==> config.mk <==
export PLATFORM = asap7
export DESIGN_NAME = imem_program_loader
export DESIGN_NICKNAME = d
export VERILOG_FILES = /design/src/rtl/rv_pkg.sv /design/src/rtl/instr_encoder.sv /design/src/rtl/imem_program_loader.sv
export SDC_FILE = /design/constraint.sdc
export NUM_CORES = 1
export LEC_CHECK = 0
export BUFFER_PORTS_ARGS = -buffer_cell BUFx2_ASAP7_75t_R
export CAP_MARGIN = 0
export CELL_PAD_IN_SITES_DETAIL_PLACEMENT = 0
export CELL_PAD_IN_SITES_GLOBAL_PLACEMENT = 1
export CORE_MARGIN = 1
export CORE_UTILIZATION = 40
export CORNER = BC
export CTS_BUF_LIST = BUFx16f_ASAP7_75t_R
export CTS_CLUSTER_SIZE = 28
export DETAILED_ROUTE_END_ITERATION = 8
export PLACE_DENSITY_LB_ADDON = 0.1
export SLEW_MARGIN = 20
export SYNTH_ARGS = -nofsm -noshare
export SYNTH_HDL_FRONTEND = slang
export SYNTH_SLANG_ARGS = --single-unit
==> constraint.sdc <==
# times in ps, capacitances in fF
create_clock -name clk -period 190 [get_ports clk]
set_clock_uncertainty 10 [all_clocks]
set_input_delay 38 -clock clk [delete_from_list [all_inputs] [get_ports clk]]
set_output_delay 38 -clock clk [all_outputs]
set_load 1 [all_outputs]
==> src/rtl/rv_pkg.sv <==
// Shared RV32I definitions: instruction classes, encoding fields, loader states.
package rv_pkg;

   // Symbolic instruction classes accepted by the loader (same set as the decoder)
   typedef enum logic [3:0] {
      LW   = 4'd0,
      SW   = 4'd1,
      ADD  = 4'd2,
      SUB  = 4'd3,
      AND  = 4'd4,
      OR   = 4'd5,
      SLT  = 4'd6,
      BEQ  = 4'd7,
      ADDI = 4'd8,
      JAL  = 4'd9,
      LUI  = 4'd10
   } instr_class_t;

   // Major opcodes
   localparam logic [6:0] OPC_LOAD   = 7'b0000011;
   localparam logic [6:0] OPC_STORE  = 7'b0100011;
   localparam logic [6:0] OPC_OP     = 7'b0110011;
   localparam logic [6:0] OPC_OPIMM  = 7'b0010011;
   localparam logic [6:0] OPC_BRANCH = 7'b1100011;
   localparam logic [6:0] OPC_JAL    = 7'b1101111;
   localparam logic [6:0] OPC_LUI    = 7'b0110111;

   // funct3 values
   localparam logic [2:0] F3_LW   = 3'b010;
   localparam logic [2:0] F3_SW   = 3'b010;
   localparam logic [2:0] F3_ADD  = 3'b000;
   localparam logic [2:0] F3_SLT  = 3'b010;
   localparam logic [2:0] F3_OR   = 3'b110;
   localparam logic [2:0] F3_AND  = 3'b111;
   localparam logic [2:0] F3_BEQ  = 3'b000;
   localparam logic [2:0] F3_ADDI = 3'b000;

   // funct7 values (sub differs from add only here)
   localparam logic [6:0] F7_BASE = 7'b0000000;
   localparam logic [6:0] F7_SUB  = 7'b0100000;

   // Loader FSM states
   typedef enum logic [1:0] {
      IDLE = 2'd0,
      LOAD = 2'd1,
      DONE = 2'd2
   } loader_state_t;

endpackage

==> src/rtl/instr_encoder.sv <==
// Combinational encoder: symbolic descriptor -> RV32I instruction word.
// Register fields not used by a format are left zero; unsupported classes flag illegal.
module instr_encoder
   import rv_pkg::*;
(
   input  logic [3:0]  cls_i,
   input  logic [4:0]  rd_i,
   input  logic [4:0]  rs1_i,
   input  logic [4:0]  rs2_i,
   input  logic [31:0] imm_i,
   output logic [31:0] word_o,
   output logic        illegal_o
);

   // Branch/jump offsets are halfword aligned, so bit 0 never reaches the word
   logic unused_imm;
   assign unused_imm = imm_i[0];

   // Assemble the instruction fields for each supported class
   always_comb begin
      word_o    = '0;
      illegal_o = 1'b0;
      case (cls_i)
         LW:   word_o = {imm_i[11:0], rs1_i, F3_LW, rd_i, OPC_LOAD};
         SW:   word_o = {imm_i[11:5], rs2_i, rs1_i, F3_SW, imm_i[4:0], OPC_STORE};
         ADD:  word_o = {F7_BASE, rs2_i, rs1_i, F3_ADD, rd_i, OPC_OP};
         SUB:  word_o = {F7_SUB,  rs2_i, rs1_i, F3_ADD, rd_i, OPC_OP};
         AND:  word_o = {F7_BASE, rs2_i, rs1_i, F3_AND, rd_i, OPC_OP};
         OR:   word_o = {F7_BASE, rs2_i, rs1_i, F3_OR,  rd_i, OPC_OP};
         SLT:  word_o = {F7_BASE, rs2_i, rs1_i, F3_SLT, rd_i, OPC_OP};
         BEQ:  word_o = {imm_i[12], imm_i[10:5], rs2_i, rs1_i, F3_BEQ,
                         imm_i[4:1], imm_i[11], OPC_BRANCH};
         ADDI: word_o = {imm_i[11:0], rs1_i, F3_ADDI, rd_i, OPC_OPIMM};
         JAL:  word_o = {imm_i[20], imm_i[10:1], imm_i[11], imm_i[19:12], rd_i, OPC_JAL};
         LUI:  word_o = {imm_i[31:12], rd_i, OPC_LUI};
         default: illegal_o = 1'b1;
      endcase
   end

endmodule

==> src/rtl/imem_program_loader.sv <==
// Program loader: encodes a stream of instruction descriptors and writes them
// to instruction memory from word 0, holding the core in reset until complete.
module imem_program_loader
   import rv_pkg::*;
#(
   parameter  int unsigned DEPTH = 64,
   localparam int unsigned AW    = $clog2(DEPTH)
) (
   input  logic          clk,
   input  logic          reset,
   input  logic          start,
   input  logic          in_valid,
   output logic          in_ready,
   input  logic [3:0]    in_class,
   input  logic [4:0]    in_rd,
   input  logic [4:0]    in_rs1,
   input  logic [4:0]    in_rs2,
   input  logic [31:0]   in_imm,
   input  logic          in_last,
   output logic          imem_we,
   output logic [AW-1:0] imem_addr,
   output logic [31:0]   imem_wdata,
   output logic          core_reset,
   output logic          done,
   output logic          err
);

   localparam logic [AW-1:0] LAST_ADDR = AW'(DEPTH - 1);

   loader_state_t state_q, state_d;
   logic [AW-1:0] count_q, count_d;
   logic          full_q,  full_d;
   logic          err_q,   err_d;
   logic          we_q,    we_d;
   logic [AW-1:0] addr_q,  addr_d;
   logic [31:0]   wdata_q, wdata_d;

   logic [31:0]   enc_word;
   logic          enc_illegal;

   instr_encoder u_enc (
      .cls_i     (in_class),
      .rd_i      (in_rd),
      .rs1_i     (in_rs1),
      .rs2_i     (in_rs2),
      .imm_i     (in_imm),
      .word_o    (enc_word),
      .illegal_o (enc_illegal)
   );

   // State, counter and registered write port
   always_ff @(posedge clk) begin
      if (reset) begin
         state_q <= IDLE;
         count_q <= '0;
         full_q  <= 1'b0;
         err_q   <= 1'b0;
         we_q    <= 1'b0;
         addr_q  <= '0;
         wdata_q <= '0;
      end else begin
         state_q <= state_d;
         count_q <= count_d;
         full_q  <= full_d;
         err_q   <= err_d;
         we_q    <= we_d;
         addr_q  <= addr_d;
         wdata_q <= wdata_d;
      end
   end

   // Next-state, handshake and write generation
   always_comb begin
      state_d  = state_q;
      count_d  = count_q;
      full_d   = full_q;
      err_d    = err_q;
      we_d     = 1'b0;
      addr_d   = addr_q;
      wdata_d  = wdata_q;
      in_ready = 1'b0;
      case (state_q)
         IDLE: begin
            if (start) begin
               state_d = LOAD;
               count_d = '0;
               full_d  = 1'b0;
               err_d   = 1'b0;
            end
         end
         LOAD: begin
            in_ready = ~full_q;
            if (in_valid && !full_q) begin
               if (enc_illegal) begin
                  err_d = 1'b1;
               end else begin
                  we_d    = 1'b1;
                  addr_d  = count_q;
                  wdata_d = enc_word;
                  count_d = count_q + AW'(1);
                  // Memory is now full; count has wrapped and must not be reused
                  if (count_q == LAST_ADDR) full_d = 1'b1;
               end
               if (in_last) state_d = DONE;
            end else if (in_valid && full_q) begin
               // A descriptor beyond capacity is refused and ends the load
               err_d   = 1'b1;
               state_d = DONE;
            end
         end
         DONE: begin
            if (start) begin
               state_d = LOAD;
               count_d = '0;
               full_d  = 1'b0;
               err_d   = 1'b0;
            end
         end
         default: state_d = IDLE;
      endcase
   end

   assign imem_we    = we_q;
   assign imem_addr  = addr_q;
   assign imem_wdata = wdata_q;
   assign err        = err_q;
   assign done       = (state_q == DONE);
   assign core_reset = (state_q != DONE);

endmodule
# Word level (Yosys, flattened, before mapping)
# Index checks and enable logic that the tools add are counted.
# word_totals
regBits	49
in_bits	56
output_inout_bits	43
elab_cells	67
# op_classes
addsub	1
n_eq_ne	21
n_mux	21
n_bitwise	3
n_reduce_logical	14
# op_table
op	count
$pmux W32 S11	1
$mux W6	3
$eq A4 B3 Y1 const B	4
$eq A4 B4 Y1 const B	3
$pmux W6 S2	1
$reduce_or A11 Y1	1
$mux W1	9
$ne A3 B3 Y1 const B	3
$eq A4 B2 Y1 const B	2
$mux W2	4
$ne A2 B2 Y1 const B	4
$reduce_and A4 Y1	2
$add A6 B1 Y6 const B	1
$eq A6 B6 Y1 const B	1
$reduce_and A3 Y1	2
$reduce_and A5 Y1	1
$eq A4 B1 Y1 const B	1
$logic_not A4 Y1	1
$pmux W1 S2	2
$pmux W2 S2	1
$not A1 Y1	3
$reduce_or A3 Y1	1
$eq A2 B1 Y1 const B	1
$eq A2 B2 Y1 const B	1
6 further kinds	7

# Longest topological paths before layout
# logic_depth
ltp_word	5
mapped_depth	7
mapped_depth_nobuf	4

# By module
# A second synthesis with hierarchy kept.
# unflattened
cells_unflattened	322
area_unflattened_um2	39.789
# modules_own_cells
mod	instances	cells_each	area_per_inst_um2	seq_area_each_um2
imem_program_loader	1	232	29.904	14.288
instr_encoder	1	90	9.885	0.000

# Least setup slack after synthesis
# No wires, ideal clock.
# synth_path
path_type	register -> register
start	reg state_q[0]
end	reg wdata_q[14], in the netlist imem_wdata[14]
setup_ps	15.2
t_arrival_ps	156.4
required_ps	164.8
setup_slack_ps	8.5
stages_incl_launch_ff	8
n_path_buf	3
synth_period_minus_slack_ps	181.5
cell_sequence	DFFHQNx1 BUFx6f INVx5 AND4x2 BUFx6f BUFx12f AND3x1 OA31x2
# synth_between
elab_chain_len	2
# synth_rtl
item	line	source
from (decl)	imem_program_loader.sv:30	loader_state_t state_q, state_d;
from (signal assigned)	imem_program_loader.sv:62	state_q <= state_d;
$eq A2 B1 Y1	imem_program_loader.sv:82	case (state_q)
$reduce_and A3 Y1 (no source line)	--	
to (signal assigned)	imem_program_loader.sv:68	wdata_q <= wdata_d;
to (decl)	imem_program_loader.sv:36	logic [31:0] wdata_q, wdata_d;
# Every way passes these cells.
# A chain may end at the register's enable or synchronous reset.

# Worst setup path after layout
# layout_path
start	reg state_q[0]
end	reg count_q[5]
# layout_between
elab_chain_len	4
elab_cells_between_ends	10
classes_between	eq/ne (5); mux (1); reduce/logical (4)
# layout_rtl
item	line	source
$eq A2 B2 Y1 / $logic_not A2 Y1 (equally long branches)	imem_program_loader.sv:82	
$reduce_or A2 Y1 (no source line)	--	
$ne A2 B1 Y1 (no source line) / $reduce_bool A2 Y1 (equally long branches)	--	
$reduce_and A4 Y1 (no source line)	--	
to (signal assigned)	imem_program_loader.sv:63	count_q <= count_d;
to (decl)	imem_program_loader.sv:31	logic [AW-1:0] count_q, count_d;
# Parallel ways exist; a longest one is shown, timed or not.

==> impl_results.md <==
* Outcome: completed
* Tcrit/Tclk final at 97.9%
* Cell row count at 37
* M4 global-route usage at 2.66%
* CTS Root Cell: BUFx16f
* Data required time at the worst endpoint at 203 ps
* Setup violators final at 0
* Minimum clock period after layout at 186 ps
* M2 GRT Util at 19.7%
* Static leakage at 35.2 nW
* Count of different cell masters after synthesis at 35
* Final wirelength at 1.00 mm
* Actual slew at the worst max-slew pin at 51.8 ps
* Startpoint types: register
* Worst vdd ir at 0.00896 V
* Avg Inst Size Synth at 0.127 sq um
* Filler cell count in the final layout at 589
* Cts hold-fix bufs at 0
* Diode count at 0
* Number of buffers added on ports at 98
* DP Cell Count at 511
* Number of ports placed on the die boundary at 99
* Maximum fanout encountered on the critical timing path at 5
* Worst slew slack as a fraction of its limit at 83.8%
* Average wire per cell in the routed design at 1.92 microns
* Most frequent cells in the layout: BUFx2, INVx1, DFFHQNx1
* Clock input transition at the sequential cells of the worst setup and hold paths at 11 ps
* Worst skew pair latency at 33 ps
* Die footprint at 148 sq um
* Global-route usage over all layers at 8.36%
* Final-report hold violation count at 0
* Max clock buf depth at 2
* ANT nets after route at 0
* Kind of path behind the tightest hold check: input pin to register
* Number of iterations in the first detailed-routing pass at 4
* Gr ovfl total at 0
* Core Footprint at 101 sq um
* Unrepaired setup endpoints after global routing: no
* CTS H-tree depth at 2
* Most used routing layer: M2
* Vias in the first global route at 3519
* Number of slew-limit violations in the final report at 0
* CTS Buf Count at 5
* Arr. time, crit path at 199 ps
* Total number of nets in the final design at 504
* Sequential cell area fraction in the yosys report at 33.9%
* Initial drt markers at 94
* Initial cell density of the core at 40.9%
* First-pass GRT wire length at 1.63 mm
* Drt drc at 0
* Post-detail-place hpwl at 794 microns
* #FFs+latches synth at 48
* Reg-to-reg setup timing slack at 4 ps
* Detailed-route via count at 3470
* Synthesized instance count at 326
* Max-capacitance violation count at 0
* Most common cell after layout, fill and taps aside: BUFx2
* Areal power density over the cells at 19100 nW/um^2
* GR Util M3 at 15.2%
* Die width at 12.2 microns
* Max Clk Rate at 5370 MHz
* Clock tree from TritonCTS: done
* Fraction of final layout cells with drive strength greater than 1 at 51.2%
* Final Util at 53.7%
* Crit end category: register
* Critical path start-end classification: register to register
* Vias per std cell at 6.63
* Synthesized Nets at 382
* Count of non-filler cells in the finished layout at 523
* Netlist area before placement at 41.3 sq um
* Vertical die dimension at 12.2 microns
* Largest net degree at the start of global routing at 28
* Total of warnings raised by yosys at 1
* Area growth, synth to finish at 31.1%
* Placer Congestion at 0.517
* Number of sinks on the clock net at 48
## worst max-delay path: stages (launching register included)
cell and delay (ps):
DFFHQNx1 47, BUFx3 23, BUFx3 15, AO21x1 21
INVx1 16, AND5x1 31, AO21x1 12
## state kept, by name, summed over array words and instances, names as in the netlist
name / cells
imem_wdata: 31
count_q: 6
imem_addr: 6
state_q: 2
err: 1
full_q: 1
imem_we: 1
## path summary, 6_finish.rpt
kind                            cells past startpoint                  startpoint                           to
worst max-delay path                                6     state_q[0]$_SDFFE_PP0P_      count_q[5]$_SDFFE_PP0P_
worst min-delay path                                3                  in_imm[25]  imem_wdata[25]$_SDFFE_PP0P_
worst max register to register                      6     state_q[0]$_SDFFE_PP0P_      count_q[5]$_SDFFE_PP0P_
worst min register to register                      1  imem_wdata[1]$_SDFFE_PP0P_   imem_wdata[1]$_SDFFE_PP0P_
## metrics by stage
stage	setup slack, ps	total power [mW]	setup TNS [ps]	instance area (sq um)	hold slack (ps)
2_1_floorplan	8.50	0.563	0	41.3	25.4
3_3_place_gp	-0.894	0.637	-1.59	51.9	26.3
3_5_place_dp	-0.856	0.637	-0.921	51.9	26.6
4_1_cts	0.866	1.04	0	53.9	14.6
5_1_grt	0.250	1.06	0	54.2	16.4
6_report	3.94	1.04	0	54.2	15.2
## cell usage after synthesis, drive strengths merged
cell type  instances  area share [%]
AND2              10             2.1
AND3              20             4.2
AND4               7             1.8
AND5               4             1.1
AO21              26             5.5
AO22               1            0.32
AO221              5             1.8
AO222              4             1.7
AO31               3             1.7
AO32               5             1.4
AO33               2            0.71
AOI21              2            0.56
AOI211             4             1.7
AOI221             6             3.0
BUF               25             6.2
DFFHQN            48              34
INV               61             6.6
NAND2             15             3.5
NOR2              10             2.1
OA21              14             3.5
OA211             30             8.5
OA31               8             4.2
OAI21              2            0.56
OAI22              1            0.35
OR2                4            0.85
OR3                5             1.1
OR4                3            0.74
XOR2               1            0.42
## cell families after synthesis
logic type | Yosys count | synth area share [%]
compound gates | 113 | 35.4
xor+xnor | 1 | 0.424
buf+inv | 86 | 12.8
flops | 48 | 33.9
simple gates | 78 | 17.5
## final cells by class
cell class,count,area (sq um),area share [%]
Clock buffer,5,1.60,2.96
Timing Repair Buffer,140,11.3,20.9
Tap cell,74,2.16,3.98
Sequential cell,48,14.0,25.9
Clock inverter,3,0.233,0.431
Multi-Input combinational cell,192,22.1,40.8
Inverter,61,2.74,5.06
## routing by layer
layer	part of all wire [%]	wire [microns]
M2	42	417
M3	45	450
M4	7.2	72
M5	6.4	64
M6	0	0
M7	0	0
## what timing repair did
item	CTS	global route
gates resized for setup	1	1
setup buffers	2	2
gates cloned	0	0
setup endpoints to repair	2	1
## where the power goes
group / leakage (nW) / internal [mW] / switching [mW] / total, mW
Combinational: 25.5 / 0.113 / 0.101 / 0.214
Sequential: 7.92 / 0.407 / 0.00735 / 0.414
Clock: 1.79 / 0.248 / 0.160 / 0.408
Power figures use the tool's default switching activity.
